--- src/rtl/gcd_csr_master_if.sv ---
// Signal bundle between the GCD CSR master, its streaming client and the Avalon-MM slave.
// The master modport is the block's own view; the slave modport is the surrounding fabric.
interface gcd_csr_master_if;
  logic        req_valid;
  logic        req_ready;
  logic [63:0] req_a;
  logic [63:0] req_b;
  logic        rsp_valid;
  logic        rsp_ready;
  logic [63:0] rsp_gcd;
  logic        rsp_timeout;
  logic [2:0]  avm_address;
  logic        avm_read;
  logic        avm_write;
  logic [31:0] avm_writedata;
  logic [31:0] avm_readdata;
  logic        avm_waitrequest;

  modport master (
    input  req_valid, req_a, req_b, rsp_ready, avm_readdata, avm_waitrequest,
    output req_ready, rsp_valid, rsp_gcd, rsp_timeout,
           avm_address, avm_read, avm_write, avm_writedata
  );

  modport slave (
    output req_valid, req_a, req_b, rsp_ready, avm_readdata, avm_waitrequest,
    input  req_ready, rsp_valid, rsp_gcd, rsp_timeout,
           avm_address, avm_read, avm_write, avm_writedata
  );
endinterface

--- src/rtl/gcd_csr_master.sv ---
// Avalon-MM master that loads an operand pair into the GCD CSR slave, polls its status
// until done, reads the result back and hands it to a valid/ready response port.
module gcd_csr_master #(
  parameter int POLL_LIMIT = 65535
) (
  input  logic clock,
  input  logic reset,
  gcd_csr_master_if.master bus
);

  typedef enum logic [3:0] {
    IDLE, WR_A_LO, WR_A_HI, WR_B_LO, WR_B_HI,
    POLL_RD, POLL_WAIT, RD_LO, RD_LO_WAIT, RD_HI, RD_HI_WAIT, RESP
  } state_t;

  localparam logic [31:0] LIMIT = 32'(POLL_LIMIT);

  state_t      state;
  logic        req_ready;
  logic        rsp_valid;
  logic        rsp_timeout;
  logic [63:0] rsp_gcd;
  logic [2:0]  avm_address;
  logic        avm_read;
  logic        avm_write;
  logic [31:0] avm_writedata;
  logic [31:0] poll_cnt;
  logic [31:0] poll_next;
  logic [31:0] a_hi;
  logic [63:0] op_b;
  logic        accept;
  logic        zero_op;

  assign accept    = bus.req_valid && req_ready;
  assign zero_op   = (bus.req_a == 64'd0) || (bus.req_b == 64'd0);
  assign poll_next = poll_cnt + 32'd1;

  assign bus.req_ready     = req_ready;
  assign bus.rsp_valid     = rsp_valid;
  assign bus.rsp_timeout   = rsp_timeout;
  assign bus.rsp_gcd       = rsp_gcd;
  assign bus.avm_address   = avm_address;
  assign bus.avm_read      = avm_read;
  assign bus.avm_write     = avm_write;
  assign bus.avm_writedata = avm_writedata;

  // Operand words still needed after the accept cycle; a[31:0] goes straight onto the bus.
  always_ff @(posedge clock) begin
    if (accept) begin
      a_hi <= bus.req_a[63:32];
      op_b <= bus.req_b;
    end
  end

  always_ff @(posedge clock or negedge reset) begin
    if (!reset) begin
      state         <= IDLE;
      req_ready     <= 1'b1;
      rsp_valid     <= 1'b0;
      rsp_timeout   <= 1'b0;
      rsp_gcd       <= 64'd0;
      avm_address   <= 3'd0;
      avm_read      <= 1'b0;
      avm_write     <= 1'b0;
      avm_writedata <= 32'd0;
      poll_cnt      <= 32'd0;
    end else begin
      case (state)
        IDLE: begin
          if (accept) begin
            poll_cnt  <= 32'd0;
            req_ready <= 1'b0;
            // The slave never finishes with a zero operand, so answer locally.
            if (zero_op) begin
              state       <= RESP;
              rsp_valid   <= 1'b1;
              rsp_timeout <= 1'b0;
              rsp_gcd     <= bus.req_a | bus.req_b;
            end else begin
              state         <= WR_A_LO;
              avm_write     <= 1'b1;
              avm_address   <= 3'd1;
              avm_writedata <= bus.req_a[31:0];
            end
          end
        end
        WR_A_LO: if (!bus.avm_waitrequest) begin
          state         <= WR_A_HI;
          avm_address   <= 3'd2;
          avm_writedata <= a_hi;
        end
        WR_A_HI: if (!bus.avm_waitrequest) begin
          state         <= WR_B_LO;
          avm_address   <= 3'd3;
          avm_writedata <= op_b[31:0];
        end
        WR_B_LO: if (!bus.avm_waitrequest) begin
          state         <= WR_B_HI;
          avm_address   <= 3'd4;
          avm_writedata <= op_b[63:32];
        end
        WR_B_HI: if (!bus.avm_waitrequest) begin
          state       <= POLL_RD;
          avm_write   <= 1'b0;
          avm_read    <= 1'b1;
          avm_address <= 3'd0;
        end
        POLL_RD: if (!bus.avm_waitrequest) begin
          state    <= POLL_WAIT;
          avm_read <= 1'b0;
        end
        POLL_WAIT: begin
          if (bus.avm_readdata == 32'd0) begin
            state       <= RD_LO;
            avm_read    <= 1'b1;
            avm_address <= 3'd1;
          end else begin
            poll_cnt <= poll_next;
            if (LIMIT != 32'd0 && poll_next == LIMIT) begin
              state       <= RESP;
              rsp_valid   <= 1'b1;
              rsp_timeout <= 1'b1;
              rsp_gcd     <= 64'd0;
            end else begin
              state       <= POLL_RD;
              avm_read    <= 1'b1;
              avm_address <= 3'd0;
            end
          end
        end
        RD_LO: if (!bus.avm_waitrequest) begin
          state    <= RD_LO_WAIT;
          avm_read <= 1'b0;
        end
        RD_LO_WAIT: begin
          rsp_gcd[31:0] <= bus.avm_readdata;
          state         <= RD_HI;
          avm_read      <= 1'b1;
          avm_address   <= 3'd2;
        end
        RD_HI: if (!bus.avm_waitrequest) begin
          state    <= RD_HI_WAIT;
          avm_read <= 1'b0;
        end
        RD_HI_WAIT: begin
          rsp_gcd[63:32] <= bus.avm_readdata;
          state          <= RESP;
          rsp_valid      <= 1'b1;
          rsp_timeout    <= 1'b0;
        end
        RESP: if (bus.rsp_ready) begin
          state       <= IDLE;
          rsp_valid   <= 1'b0;
          rsp_timeout <= 1'b0;
          req_ready   <= 1'b1;
        end
        default: state <= IDLE;
      endcase
    end
  end

endmodule

--- src/flat_wrapper.sv ---
// flat-port wrapper written by rule: the top's interface ports become plain ports
module gcd_csr_master_flat 
#(
  parameter int POLL_LIMIT = 65535
)
  (clock, reset, bus_req_valid, bus_req_a, bus_req_b, bus_rsp_ready, bus_avm_readdata, bus_avm_waitrequest, bus_req_ready, bus_rsp_valid, bus_rsp_gcd, bus_rsp_timeout, bus_avm_address, bus_avm_read, bus_avm_write, bus_avm_writedata);
  gcd_csr_master_if bus_i ();
  input  logic clock;
  input  logic reset;
  input wire logic [$bits(bus_i.req_valid)-1:0] bus_req_valid;
  input wire logic [$bits(bus_i.req_a)-1:0] bus_req_a;
  input wire logic [$bits(bus_i.req_b)-1:0] bus_req_b;
  input wire logic [$bits(bus_i.rsp_ready)-1:0] bus_rsp_ready;
  input wire logic [$bits(bus_i.avm_readdata)-1:0] bus_avm_readdata;
  input wire logic [$bits(bus_i.avm_waitrequest)-1:0] bus_avm_waitrequest;
  output wire logic [$bits(bus_i.req_ready)-1:0] bus_req_ready;
  output wire logic [$bits(bus_i.rsp_valid)-1:0] bus_rsp_valid;
  output wire logic [$bits(bus_i.rsp_gcd)-1:0] bus_rsp_gcd;
  output wire logic [$bits(bus_i.rsp_timeout)-1:0] bus_rsp_timeout;
  output wire logic [$bits(bus_i.avm_address)-1:0] bus_avm_address;
  output wire logic [$bits(bus_i.avm_read)-1:0] bus_avm_read;
  output wire logic [$bits(bus_i.avm_write)-1:0] bus_avm_write;
  output wire logic [$bits(bus_i.avm_writedata)-1:0] bus_avm_writedata;
  assign bus_i.req_valid = bus_req_valid;
  assign bus_i.req_a = bus_req_a;
  assign bus_i.req_b = bus_req_b;
  assign bus_i.rsp_ready = bus_rsp_ready;
  assign bus_i.avm_readdata = bus_avm_readdata;
  assign bus_i.avm_waitrequest = bus_avm_waitrequest;
  assign bus_req_ready = bus_i.req_ready;
  assign bus_rsp_valid = bus_i.rsp_valid;
  assign bus_rsp_gcd = bus_i.rsp_gcd;
  assign bus_rsp_timeout = bus_i.rsp_timeout;
  assign bus_avm_address = bus_i.avm_address;
  assign bus_avm_read = bus_i.avm_read;
  assign bus_avm_write = bus_i.avm_write;
  assign bus_avm_writedata = bus_i.avm_writedata;
  gcd_csr_master #(.POLL_LIMIT(POLL_LIMIT)) u_core (.clock(clock), .reset(reset), .bus(bus_i));
endmodule
--- config.mk ---
export PLATFORM = ihp-sg13g2
export DESIGN_NAME = gcd_csr_master_flat
export DESIGN_NICKNAME = d
export VERILOG_FILES = /design/src/rtl/gcd_csr_master_if.sv /design/src/rtl/gcd_csr_master.sv /design/src/flat_wrapper.sv
export SDC_FILE = /design/constraint.sdc
export NUM_CORES = 1
export LEC_CHECK = 0
export BUFFER_PORTS_ARGS = -buffer_cell sg13g2_buf_4
export CORE_UTILIZATION = 60
export DETAILED_ROUTE_END_ITERATION = 7
export PLACE_DENSITY = 0.88
export SLEW_MARGIN = 20
export SYNTH_ARGS = -nofsm -noshare
export SYNTH_HDL_FRONTEND = slang
export SYNTH_SLANG_ARGS = --single-unit
--- constraint.sdc ---
create_clock -name clock -period 2.85 [get_ports clock]
set_clock_uncertainty 0.15 [all_clocks]
set_input_delay 0.285 -clock clock [delete_from_list [all_inputs] [get_ports clock]]
set_output_delay 0.285 -clock clock [all_outputs]
set_load 0.02 [all_outputs]
Yosys cells after proc, flatten, opt, wreduce, memory -nomap -nowiden. Index checks and enable logic that the tools add are counted. W data, S select, Z words.

Bits in registers: 236. Output and inout bits: 104.

Add/subtract/negate cells: 1. Eq/ne operators: 27. Mux-type cells: 57. Bitwise gates (word level): 1. Reduce and logical (&&, ||, !) cells: 26.

Operator list (count): $mux W64 (4); $mux W32 (7); $pmux W32 S3 (2); $logic_not A64 Y1 (2); $pmux W32 S4 (1); $or A64 B64 Y64 (1); $pmux W32 S2 (1); $mux W4 (12); $pmux W4 S12 (1); $add A32 B1 Y32 const B (1); $eq A32 B16 Y1 const B (1); $logic_not A32 Y1 (1); $mux W3 (8); $ne A2 B2 Y1 const B (11); $pmux W3 S7 (1); $eq A4 B3 Y1 const B (4); $eq A4 B4 Y1 const B (4); $mux W1 (15); $pmux W1 S4 (3); $reduce_and A6 Y1 (2); $reduce_bool A4 Y1 (3); $reduce_and A5 Y1 (2); $reduce_and A9 Y1 (1); $eq A4 B2 Y1 const B (2); 14 further kinds (22).

Longest topological paths before layout. Gate-level depths: netlist of run 1.

Word-level depth: 5. Mapped depth: 13. Mapped depth without buffers: 7.

Worst setup path after synthesis of run 1. OpenSTA, ideal clock, no wires.

Path kind: register to register. From: register u_core.poll_cnt[1]. To: register u_core.rsp_gcd[34], in the netlist u_core.bus.rsp_gcd[34]. Data arrival time: 1558 ps. Required time: 2578 ps. Setup slack: 1020 ps. Cell stages (with the launch flop): 14. Path buffers: 6. Clock period less this slack: 1830 ps. Cells stage by stage: dfrbpq_1 > buf_8 > and4_1 > buf_8 > and4_1 > buf_8 > a21o_1 > a221oi_1 > buf_2 > and2_2 > o21ai_1 > buf_8 > buf_16 > mux2_1.

Longest elaborated chain between the ends: 4.

RTL lines: start, declared (line gcd_csr_master.sv:27) `logic [31:0] poll_cnt;`; start signal, assigned (line gcd_csr_master.sv:118) `poll_cnt <= poll_next;`; $add A32 B1 Y32 (line gcd_csr_master.sv:36) `assign poll_next = poll_cnt + 32'd1;`; $eq A32 B16 Y1 (line gcd_csr_master.sv:119) `if (LIMIT != 32'd0 && poll_next == LIMIT) begin`; $ne A2 B1 Y1 (no line); $reduce_and A5 Y1 (no line); end signal, assigned (line gcd_csr_master.sv:78) `rsp_gcd <= bus.req_a | bus.req_b;`; end signal, assigned (line gcd_csr_master.sv:146) `rsp_gcd[63:32] <= bus.avm_readdata;`; end, declared (line gcd_csr_master.sv:22) `logic [63:0] rsp_gcd;`.

Every way passes these cells. A chain may end at the register's enable or synchronous reset.

Worst setup path after layout of run 1.
From: register u_core.poll_cnt[0]. To: register u_core.rsp_gcd[44], in the netlist u_core.bus.rsp_gcd[44].

Same word-level chain as after synthesis.

==> run_results.csv, run 1 <==
group,metric,value,unit
timing,tightest_slew,0.755,ns
cts,clock-root-buffer,"buf_8",
setup_path,crit_path_top_delay_cell,"a221oi_1",
cts,htree_levels,3,
timing,drv_fanout,0,
floorplan,n_tap_cell,0,
timing,rsz0062_at_grt,"false",
floorplan,die-height,226,um
job,maxCapViolCount,0,
cts,cts_tree,"built",
yosys,synth_area,22000,sq um
drt,route.antenna.remaining_nets,0,
drt,drt-vias-per-instance,6.96,
final_layout,synthToLayoutAreaGrowth,27.9,%
drt,metal2_length,27.4,mm
setup_path,crit_path_max_fanout,8,
hold_path,worst_hold_path_type,"in2reg",
timing,slew_headroom,0.699,
setup_path,critPathRequiredTime,2.87,ns
outcome,run_status,"finished clean",
setup_path,critPathLaunchType,"register",
place,place_congestion,0.600,
timing,finalCritPeriodShare,0.810,
timing,report.final.hold_viol_count,0,
pwr,design_power_total,14.0,mW
setup_path,worst-setup-path-type,"reg2reg",
yosys,synthDominantAreaCellType,"dfrbpq_1",
yosys,ys_seq_elements,236,
yosys,synth_ff_type,"dfrbpq_1",
yosys,yosysTopAreaCellShare,0.526,
yosys,post_synth_inst_count,1170,
drt,route.metal3.wl,25.1,mm
yosys,syn-mean-instance-area,18.8,sq um
setup_path,arrival,2.33,ns
global_route,track_usage,0.146,
pwr,vdd_ir_drop_max,0.00600,V
floorplan,io_pins,269,
pwr,total_leakage_power,761,nW
floorplan,core_area,36100,sq um
cts,clkSlewWorstSetupHoldPaths,0.03,ns
setup_path,timing.critical_path.slowest_cell_delay,0.34,ns
drt,drt_drc_violations_left,0,
cts,postCtsHoldBufs,0,
yosys,synth.yosys.warnings,1,
drt,wl_per_cell,36.1,um
drt,dr_total_vias,11100,
timing,highest_achievable_clock_rate,0.433,GHz
global_route,grt_start_max_net_pins,9,
cts,clock_tree.buffer_depth,3,
drt,drt_first_pass_iters,6,
final_layout,nets,1757,
yosys,yosysMostFrequentCell,"dfrbpq_1",
drt,drt_iter0_markers,1041,
cts,cts_setup_buffers,0,
floorplan,die_w,226,um
drt,detail_route.wirelength,57.5,mm
cts,ctsResizeCount,0,
drt,route.metal4.wl,4.99,mm
global_route,grt_pass1_vias,10900,
yosys,synthDistinctLibCells,33,
place,port-buffer-count,268,
setup_path,timing.critical_path.cells,"and4_1 -> and4_1 -> nand3_1 -> a221oi_1 -> and2_2 -> o21ai_1 -> buf_2 -> buf_4 -> mux2_1",
floorplan,std_cell_rows,50,
final_layout,fin_util,0.779,
pwr,power_density,499,nW/um^2
final_layout,stdcell_area,28100,sq um
place,hpwlAfterDp,46.2,mm
timing,timing.final.crit_period,2.31,ns
setup_path,setup.worst_path.end_class,"register",
final_layout,drive_gt1_frac,0.203,
setup_path,cpMostUsedCell,"and4_1",
floorplan,floorplan.die_area,51300,sq um
yosys,yosysSeqAreaShare,0.526,
timing,final_max_tran_viols,0,
floorplan,initial_core_util,0.609,
yosys,synth.top_cells.by_area,"dfrbpq_1, mux2_1, o21ai_1, nand2_1, a22oi_1",
global_route,wire_length_of_the_first_global_routing_pass,85.0,mm
cts,clkLatencyLatePin,0.29,ns
cts,tritoncts.num_buffers,39,
timing,final-setup-viol-count,0,
timing,finalSetupTns,0,ns
final_layout,antennaDiodeCount,0,
global_route,grt_antenna_before_repair,0,
cts,tritoncts_num_sinks,236,
yosys,synth.top_cells.by_count,"dfrbpq_1, mux2_1, o21ai_1, nand2_1, buf_1",
place,dpl_cell_area,26500,sq um
global_route,globalRouteOverflowTotal,0,
==> sequential cells by signal, summed over array words and instances, names as in the netlist, 3 cells and up <==
signal                    count
u_core.bus.rsp_gcd           64
u_core.op_b                  64
u_core.a_hi                  32
u_core.bus.avm_writedata     32
u_core.poll_cnt              32
u_core.state                  4
u_core.bus.avm_address        3
==> per-stage QoR <==
stage,instances,hold WS (ns),setup WS (ns)
2_1_floorplan,1265,0.119,1.02
3_3_place_gp,1551,0.137,0.449
3_5_place_dp,1551,0.155,0.345
4_1_cts,1593,0.0142,0.561
5_1_grt,1593,0.00936,0.399
6_report,1593,0.0356,0.542
==> logic make-up (layout without fill, tap and decap cells) <==
| family | after synthesis | in the layout | synth area share |
|---|---|---|---|
| DFF | 236 | 236 | 0.526 |
| and+or+nand+nor | 308 | 308 | 0.123 |
| muxes | 198 | 198 | 0.163 |
| AOI/OAI and AO/OA | 305 | 305 | 0.134 |
| other | 1 | 96 | 0.000330 |
| buffers and inverters | 120 | 448 | 0.0522 |
| xor gates and xnor gates | 2 | 2 | 0.00132 |
==> worst paths after layout <==
check,to,slack [ns],from,depth (start not counted)
setup / recovery,u_core.bus.rsp_gcd[44]$_DFFE_PN0P_,0.54,u_core.poll_cnt[0]$_DFFE_PN0P_,9
hold / removal,u_core.bus.req_ready$_DFFE_PN1P_,0.04,bus_req_valid,3
setup reg to reg,u_core.bus.rsp_gcd[44]$_DFFE_PN0P_,0.54,u_core.poll_cnt[0]$_DFFE_PN0P_,9
hold reg to reg,u_core.bus.avm_address[2]$_DFFE_PN0P_,0.16,u_core.bus.avm_address[2]$_DFFE_PN0P_,1
max in group asynchronous,u_core.bus.rsp_gcd[45]$_DFFE_PN0P_,1.71,reset,4
min in group asynchronous,u_core.bus.rsp_gcd[59]$_DFFE_PN0P_,0.21,reset,2
==> placed cells by master, fill, tap and decap left out, types with 15 or more instances in the layout <==
cell type | Yosys | final
a21oi_1 | 29 | 29
a22oi_1 | 70 | 70
and2_1 | 15 | 15
buf_1 | 71 | 112
buf_16 | 3 | 32
buf_4 | 1 | 270
dfrbpq_1 | 236 | 236
inv_1 | 16 | 16
mux2_1 | 198 | 198
nand2_1 | 125 | 125
nand3_1 | 20 | 20
nand4_1 | 20 | 20
nor2_1 | 37 | 37
nor4_1 | 43 | 43
o21ai_1 | 194 | 194
tiehi | 1 | 96
==> critical path, delay by kind of cell, from the launching register on <==
kind | cells | cell delay, ns
AOI/OAI and AO/OA | 2 | 0.43
buffers and inverters | 2 | 0.33
and+or+nand+nor | 4 | 0.88
muxes | 1 | 0.14
DFF | 1 | 0.25
==> layout make-up <==
cell class	count	area [sq um]
Sequential cell	236	11600
Multi-Input combinational cell	813	9280
Fill cell	1343	7980
Tie cell	96	697
Clock inverter	1	10.9
Clock buffer	41	1660
Timing Repair Buffer	390	4830
Inverter	16	87.1
==> routing by layer <==
layer | GRT usage | part of all wire | vias to the layer above
Metal3 | 0.222 | 0.44 | 675
Metal5 | 0 | 0.0014 | -
Metal1 | - | - | 5185
Metal4 | 0.0148 | 0.087 | 12
Metal2 | 0.363 | 0.48 | 5208
==> power breakdown <==
group          total, mW  switching, mW  internal [mW]
Combinational       4.14           1.99           2.14
Clock               2.84          0.977           1.86
Sequential          7.07          0.627           6.44
No activity file was read; power rests on OpenSTA's default activity.
==> run 2: changes to the inputs <==
- ABC_AREA: unset -> 1
- CORE_UTILIZATION: 60 -> 50
- PLACE_DENSITY: 0.88 -> 0.78
- clock period: 2.85 -> 2.05 ns (I/O delays scaled with it)
==> run 2 against run 1 <==
The flow now finishes with violations (negative setup slack). Design area is 14% higher. Critical path type unchanged. Worst hold slack worse by 0.015 ns. Total power is 24% lower. Via count is 17% higher. Global-route usage is 0.24 points lower.
==> run_results.csv, run 2 <==
group,metric,value,unit
timing,drv_fanout,0,
hold_path,worst_hold_path_type,"in2reg",
outcome,run_status,"complete, but fails checks",
cts,clock_tree.buffer_depth,3,
drt,drt_iter0_markers,1125,
cts,clkLatencyLatePin,0.30,ns
place,place_congestion,0.603,
floorplan,io_pins,269,
yosys,synthDominantAreaCellType,"dfrbpq_1",
yosys,yosysTopAreaCellShare,0.526,
pwr,power_density,335,nW/um^2
final_layout,nets,2226,
final_layout,drive_gt1_frac,0.254,
pwr,power.net_switching,1.65,mW
setup_path,arrival,3.12,ns
drt,drt_drc_violations_left,0,
drt,routed.top_layer,"Metal5",
final_layout,n_fill_cell,1808,
cts,htree_levels,3,
place,hpwlAfterDp,50.6,mm
drt,detail_route.wirelength,66.6,mm
drt,route.metal3.wl,28.6,mm
timing,finalSetupTns,-76.04,ns
timing,highest_achievable_clock_rate,0.323,GHz
final_layout,largest_registers,"u_core.bus.rsp_gcd x64, u_core.op_b x64",
place,detailedPlace.worstSlack,-0.956,ns
timing,final-setup-viol-count,83,
setup_path,setup.worst_path.end_class,"register",
drt,drt_first_pass_iters,6,
pwr,internal_power,9.08,mW
floorplan,die_w,245,um
global_route,grt_pass1_vias,12800,
cts,clock-root-buffer,"buf_8",
cts,clkSlewWorstSetupHoldPaths,0.03,ns
setup_path,critPathRequiredTime,2.07,ns
yosys,ys_seq_elements,236,
drt,metal2_length,32.0,mm
job,maxCapViolCount,0,
cts,cts_tree,"built",
yosys,yosysMostFrequentCell,"dfrbpq_1",
timing,report.final.hold_viol_count,0,
pwr,p_sw_frac,0.154,
pwr,comb_power_frac,0.053,
timing,rsz0062_at_grt,"true",
final_layout,final-instance-count-excl-fill,2062,
drt,route.antenna.remaining_nets,0,
hold_path,min_from,"bus_req_b[63]",
floorplan,std_cell_rows,55,
pwr,p_seq_frac,0.576,
yosys,yosysSeqAreaShare,0.526,
final_layout,fin_util,0.736,
place,port-buffer-count,268,
global_route,globalRouteOverflowTotal,0,
timing,setup_slack,-1.05,ns
floorplan,core_area,43500,sq um
outcome,failed_checks,"negative setup slack",
yosys,synth.top_cells.by_area,"dfrbpq_1, o21ai_1, mux2_1, nand2_2, nand2_1",
yosys,synth_ff_type,"dfrbpq_1",
floorplan,initial_core_util,0.505,
floorplan,die-height,245,um
cts,tritoncts_num_sinks,236,
global_route,grt_antenna_before_repair,0,
timing,finalCritPeriodShare,1.51,
setup_path,worst_setup_path_startpoint,"u_core.poll_cnt[1]$_DFFE_PN0P_",
setup_path,critPathLaunchType,"register",
timing,final_max_tran_viols,0,
final_layout,multi_input_comb_area,9130,sq um
drt,dr_total_vias,13000,
yosys,synth.yosys.warnings,1,
drt,route.metal4.wl,5.96,mm
pwr,total_leakage_power,1020,nW
final_layout,most-common-layout-cells,"buf_4, buf_1, dfrbpq_1, o21ai_1, nand2_2",
final_layout,antennaDiodeCount,0,
drt,drt-vias-per-instance,6.29,
floorplan,n_tap_cell,0,
setup_path,worst-setup-path-type,"reg2reg",
yosys,synthDistinctLibCells,29,
pwr,vdd_ir_drop_max,0.0110,V
timing,slew_headroom,0.833,
drt,wl_per_cell,32.3,um
final_layout,layout_commonest_cell,"buf_4",
yosys,synth_area,22000,sq um
place,placed_cells_incl_taps,1896,
timing,timing.final.crit_period,3.10,ns
yosys,syn-mean-instance-area,16.4,sq um
final_layout,final-seq-area,11600,sq um
pwr,clock_power_share,0.370,
timing,hold_ws,0.0210,ns
yosys,synth.top_cells.by_count,"dfrbpq_1, o21ai_1, nand2_1, inv_1, nand2_2",
global_route,track_usage,0.143,
cts,tritoncts.num_buffers,39,
final_layout,synthToLayoutAreaGrowth,45.6,%
floorplan,floorplan.die_area,59900,sq um
global_route,wire_length_of_the_first_global_routing_pass,97.1,mm
timing,tightest_slew,0.418,ns
yosys,post_synth_inst_count,1343,
global_route,grt_start_max_net_pins,9,
setup_path,crit_path_max_fanout,7,
setup_path,reg2reg_from,"u_core.poll_cnt[1]$_DFFE_PN0P_",
run 2: cell types whose count changed after synthesis, moves of 17 or more:
cell	delta
mux2_1	-135
inv_1	+99
nand2_2	+95
nand3_1	+64
nor2_1	+37
a21oi_1	+22
and2_1	+18
buf_2	-17
run 2: power by group through the flow:
| stage | logic, mW | clock network [mW] | registers [mW] |
|---|---|---|---|
| floorplan | 0.103 | 0 | 6.24 |
| global placement | 0.430 | 0 | 6.24 |
| detailed placement | 0.434 | 0 | 6.23 |
| CTS | 0.546 | 3.94 | 6.19 |
| global route | 0.606 | 4.12 | 6.18 |
| finish | 0.573 | 3.97 | 6.18 |
run 2: what timing repair did:
item | CTS | global route
pin swaps | 2 | 24
endpoints found under the setup margin | 82 | 111
hold endpoints to repair | 94 | 0
resized for setup | 10 | 58
setup buffers | 12 | 31
hold buffers | 94 | 0
gates cloned | 0 | 0
run 2: kinds of logic (layout without fill, tap and decap cells):
group	Yosys count	count (layout)	synth area share
muxes	63	63	0.0520
buffers and inverters	198	822	0.0654
AOI/OAI and AO/OA	321	321	0.138
and+or+nand+nor	508	508	0.207
other	1	96	0.000330
DFF	236	236	0.526
xor gates and xnor gates	16	16	0.0106
run 2: stage by stage:
stage,power (mW),instance area (sq um)
6_report,10.7,32000
5_1_grt,10.9,32000
4_1_cts,10.7,31600
3_5_place_dp,6.67,28200
3_3_place_gp,6.67,28200
2_1_floorplan,6.34,22700
run 2: area by class of cell:
class,instances,share of cell area
Clock buffer,41,0.0520
Clock inverter,1,0.000340
Inverter,116,0.0198
Multi-Input combinational cell,908,0.285
Sequential cell,236,0.361
Tie cell,96,0.0218
Timing Repair Buffer,664,0.259
run 2: routing by layer:
metal | track usage | up-vias
Metal1 | - | 6152
Metal2 | 0.351 | 6036
Metal3 | 0.219 | 765
Metal4 | 0.0180 | 17
Metal5 | 0 | -
run 2: worst paths after layout:
path,endpoint,slack [ns],cells after the start
setup / recovery,u_core.bus.rsp_gcd[46]$_DFFE_PN0P_,-1.05,22
hold / removal,u_core.op_b[63]$_DFFE_PP_,0.02,3
setup reg to reg,u_core.bus.rsp_gcd[46]$_DFFE_PN0P_,-1.05,22
hold reg to reg,u_core.bus.rsp_gcd[29]$_DFFE_PN0P_,0.13,2
max in group asynchronous,u_core.poll_cnt[1]$_DFFE_PN0P_,1.12,3
min in group asynchronous,u_core.bus.rsp_gcd[37]$_DFFE_PN0P_,0.13,2
run 2: critical path, cell delays in order, from the launching register on:
cell	delay, ns
dfrbpq_2	0.18
nand2_2	0.06
nor2_2	0.07
nand4_1	0.15
nor3_2	0.13
nand4_1	0.20
nor3_2	0.11
nand4_1	0.16
nor3_2	0.12
nand4_1	0.16
nor3_2	0.11
nand4_1	0.18
nor3_2	0.21
xnor2_1	0.17
nand2b_1	0.11
nor2_2	0.07
nand3_1	0.10
nand2_2	0.12
buf_2	0.11
buf_8	0.08
nand3_1	0.09
buf_4	0.11
nand2_2	0.02
==> run 3: changes to the inputs <==
--- a/config.mk
+++ b/config.mk
@@ -10,2 +10,3 @@
 export CORE_UTILIZATION = 50
+export CTS_CLUSTER_SIZE = 6
 export DETAILED_ROUTE_END_ITERATION = 7
==> constraint.sdc (replaced) <==
create_clock -name clock -period 2.05 [get_ports clock]
set_clock_uncertainty 0.15 [all_clocks]
set_input_delay 0.41 -clock clock [delete_from_list [all_inputs] [get_ports clock]]
set_output_delay 0.41 -clock clock [all_outputs]
set_load 0.02 [all_outputs]
==> run 3 against run 2 <==
The run still ends with negative setup slack unresolved. Critical path depth rose by 2. First-iteration DRC count fell by 4.7%. Maximum frequency fell by 6.5%. Wire length fell by 2.0%. Die area did not move. Sequential power barely moved. Register-to-register slack got worse by 0.21 ns. Combinational power fell by 13%. Worst hold slack improved by 0.12 ns. Critical path type unchanged.
==> run_results.csv, run 3 (synthesis gave the netlist of run 2 again) <==
group,metric,value,unit
floorplan,core_area,43500,sq um
floorplan,die_w,245,um
drt,drt_iter0_markers,1072,
place,place_congestion,0.601,
drt,drt_drc_violations_left,0,
place,port-buffer-count,268,
timing,setup_slack,-1.26,ns
global_route,grt_pass1_vias,12700,
pwr,vdd_ir_drop_max,0.00810,V
floorplan,io_pins,269,
setup_path,arrival,3.35,ns
setup_path,crit_path_max_fanout,5,
cts,clkSlewWorstSetupHoldPaths,0.02,ns
drt,drt-vias-per-instance,6.14,
timing,slew_headroom,0.800,
hold_path,min_path_cells,2,
pwr,p_seq_frac,0.546,
final_layout,antennaDiodeCount,0,
cts,htree_levels,3,
pwr,comb_power_frac,0.044,
setup_path,worst-setup-path-type,"reg2reg",
cts,cts_tree,"built",
setup_path,timing.critical_path.cells,"nand2_2 -> nor2_2 -> nand4_1 -> nor3_2 -> nand4_1 -> nor3_2 -> nand4_1 -> nor3_2 -> nand4_1 -> nor3_2 -> nand4_1 -> buf_2 -> buf_2 -> xnor2_1 -> nand2_1 -> nor2_2 -> nor2b_2 -> nand3_1 -> nand2_2 -> buf_8 -> buf_8 -> nand3_1 -> buf_2 -> nand2_2",
floorplan,die-height,245,um
drt,dr_total_vias,12800,
cts,clock_tree.buffer_depth,3,
pwr,power_density,354,nW/um^2
pwr,power.net_switching,1.74,mW
timing,final-setup-viol-count,85,
cts,tritoncts_num_sinks,236,
global_route,grt_antenna_before_repair,0,
setup_path,cpMostUsedCell,"nand4_1",
timing,timing.final.crit_period,3.31,ns
hold_path,whs_endpoint,"u_core.bus.rsp_gcd[29]$_DFFE_PN0P_",
setup_path,crit_path_top_delay_cell,"dfrbpq_2",
drt,route.antenna.remaining_nets,0,
final_layout,fin_util,0.737,
pwr,p_sw_frac,0.154,
final_layout,multi_input_comb_area,9160,sq um
place,detailedPlace.worstSlack,-1.12,ns
setup_path,timing.critical_path.slowest_cell_delay,0.19,ns
outcome,failed_checks,"negative setup slack",
final_layout,largest_registers,"u_core.bus.rsp_gcd x64, u_core.op_b x64",
timing,rsz0062_at_grt,"true",
job,maxCapViolCount,0,
setup_path,critPathTopFamily,"simple AND/OR/NAND/NOR gates",
hold_path,worst_hold_path_type,"reg2reg",
cts,postCtsHoldBufs,0,
final_layout,final-seq-area,11600,sq um
global_route,wire_length_of_the_first_global_routing_pass,93.6,mm
drt,wl_per_cell,31.2,um
outcome,run_status,"complete, but fails checks",
cts,clkLatencyLatePin,0.30,ns
setup_path,r2r_cells,24,
setup_path,ff2ff_setup_slack,-1.26,ns
setup_path,critPathLaunchType,"register",
final_layout,most-common-layout-cells,"buf_1, buf_4, dfrbpq_1, o21ai_1, nand2_2",
cts,tritoncts.num_buffers,49,
global_route,track_usage,0.139,
drt,drt_first_pass_iters,5,
final_layout,n_fill_cell,1830,
floorplan,n_tap_cell,0,
timing,final_max_tran_viols,0,
setup_path,critPathBufInv,5,
pwr,total_leakage_power,1010,nW
final_layout,drive_gt1_frac,0.271,
pwr,internal_power,9.60,mW
setup_path,r2r-end,"u_core.bus.rsp_gcd[46]$_DFFE_PN0P_",
timing,tightest_slew,0.502,ns
cts,clock-root-buffer,"buf_8",
global_route,grt_start_max_net_pins,9,
floorplan,std_cell_rows,55,
setup_path,setup.worst_path.end_class,"register",
global_route,globalRouteOverflowTotal,0,
final_layout,nets,2253,
place,hpwlAfterDp,52.3,mm
setup_path,critPathRequiredTime,2.09,ns
timing,finalCritPeriodShare,1.62,
timing,report.final.hold_viol_count,0,
final_layout,layout_commonest_cell,"buf_1",
drt,detail_route.wirelength,65.2,mm
final_layout,synthToLayoutAreaGrowth,45.8,%
timing,drv_fanout,0,
hold_path,min_from,"u_core.bus.rsp_gcd[29]$_DFFE_PN0P_",
timing,highest_achievable_clock_rate,0.302,GHz
pwr,clock_power_share,0.410,
setup_path,reg2reg_from,"u_core.poll_cnt[1]$_DFFE_PN0P_",
floorplan,initial_core_util,0.505,
floorplan,floorplan.die_area,59900,sq um
-- run 3: worst max path at each step --
stage,cells after the start,slack (ns),end,startpoint
after floorplan,23,-1.01,u_core.bus.rsp_gcd[34]$_DFFE_PN0P_,u_core.poll_cnt[1]$_DFFE_PN0P_
after global placement,22,-0.91,u_core.bus.rsp_gcd[7]$_DFFE_PN0P_,u_core.poll_cnt[1]$_DFFE_PN0P_
after detailed placement,22,-1.12,u_core.bus.rsp_gcd[9]$_DFFE_PN0P_,u_core.poll_cnt[0]$_DFFE_PN0P_
after CTS,23,-1.00,u_core.bus.rsp_gcd[62]$_DFFE_PN0P_,u_core.poll_cnt[1]$_DFFE_PN0P_
after global routing,25,-1.38,u_core.bus.rsp_gcd[37]$_DFFE_PN0P_,u_core.poll_cnt[1]$_DFFE_PN0P_
final,24,-1.26,u_core.bus.rsp_gcd[46]$_DFFE_PN0P_,u_core.poll_cnt[1]$_DFFE_PN0P_
-- run 3: metal layers --
layer / up-vias / part of all wire / GRT usage / routed length [um]
Metal5: - / 0.00074 / 0 / 48
Metal4: 12 / 0.076 / 0.00957 / 4930
Metal3: 623 / 0.43 / 0.216 / 28200
Metal2: 5994 / 0.49 / 0.342 / 32100
Metal1: 6210 / - / - / -
-- run 3: worst register-to-register path, delay by kind of cell, from the launching register on --
kind	cells	stage delay [ns]
XOR/XNOR	1	0.11
flip-flops	1	0.19
buffers and inverters	5	0.52
AND/OR/NAND/NOR	18	2.24
-- run 3: layout make-up --
type | instances | area share
Clock buffer | 53 | 0.0641
Clock inverter | 1 | 0.000340
Inverter | 116 | 0.0198
Multi-Input combinational cell | 908 | 0.286
Sequential cell | 236 | 0.361
Tie cell | 96 | 0.0217
Timing Repair Buffer | 681 | 0.247
-- run 3: what timing repair did --
| item | CTS | global route |
|---|---|---|
| setup buffers | 27 | 14 |
| pin swaps | 6 | 33 |
| gates resized for setup | 40 | 51 |
| setup endpoints to repair | 106 | 115 |
| endpoints found under the hold margin | 0 | 0 |
-- run 3: power by group through the flow --
stage	Combinational, mW	Sequential, mW	Clock (mW)
2_1_floorplan	0.103	6.24	0
6_report	0.500	6.19	4.65
4_1_cts	0.486	6.19	4.66
5_1_grt	0.536	6.19	4.83
3_5_place_dp	0.482	6.24	0
3_3_place_gp	0.475	6.24	0
-- run 3: stage by stage --
stage / instances / total power [mW] / hold WS [ns] / setup TNS (ns) / instance area [sq um]
2_1_floorplan: 1438 / 6.34 / 0.118 / -74.05 / 22700
3_3_place_gp: 2006 / 6.71 / 0.128 / -71.29 / 29100
3_5_place_dp: 2006 / 6.72 / 0.131 / -87.58 / 29100
4_1_cts: 2085 / 11.3 / 0.131 / -70.31 / 31700
5_1_grt: 2091 / 11.6 / 0.129 / -102.91 / 32100
6_report: 2091 / 11.3 / 0.138 / -91.42 / 32100
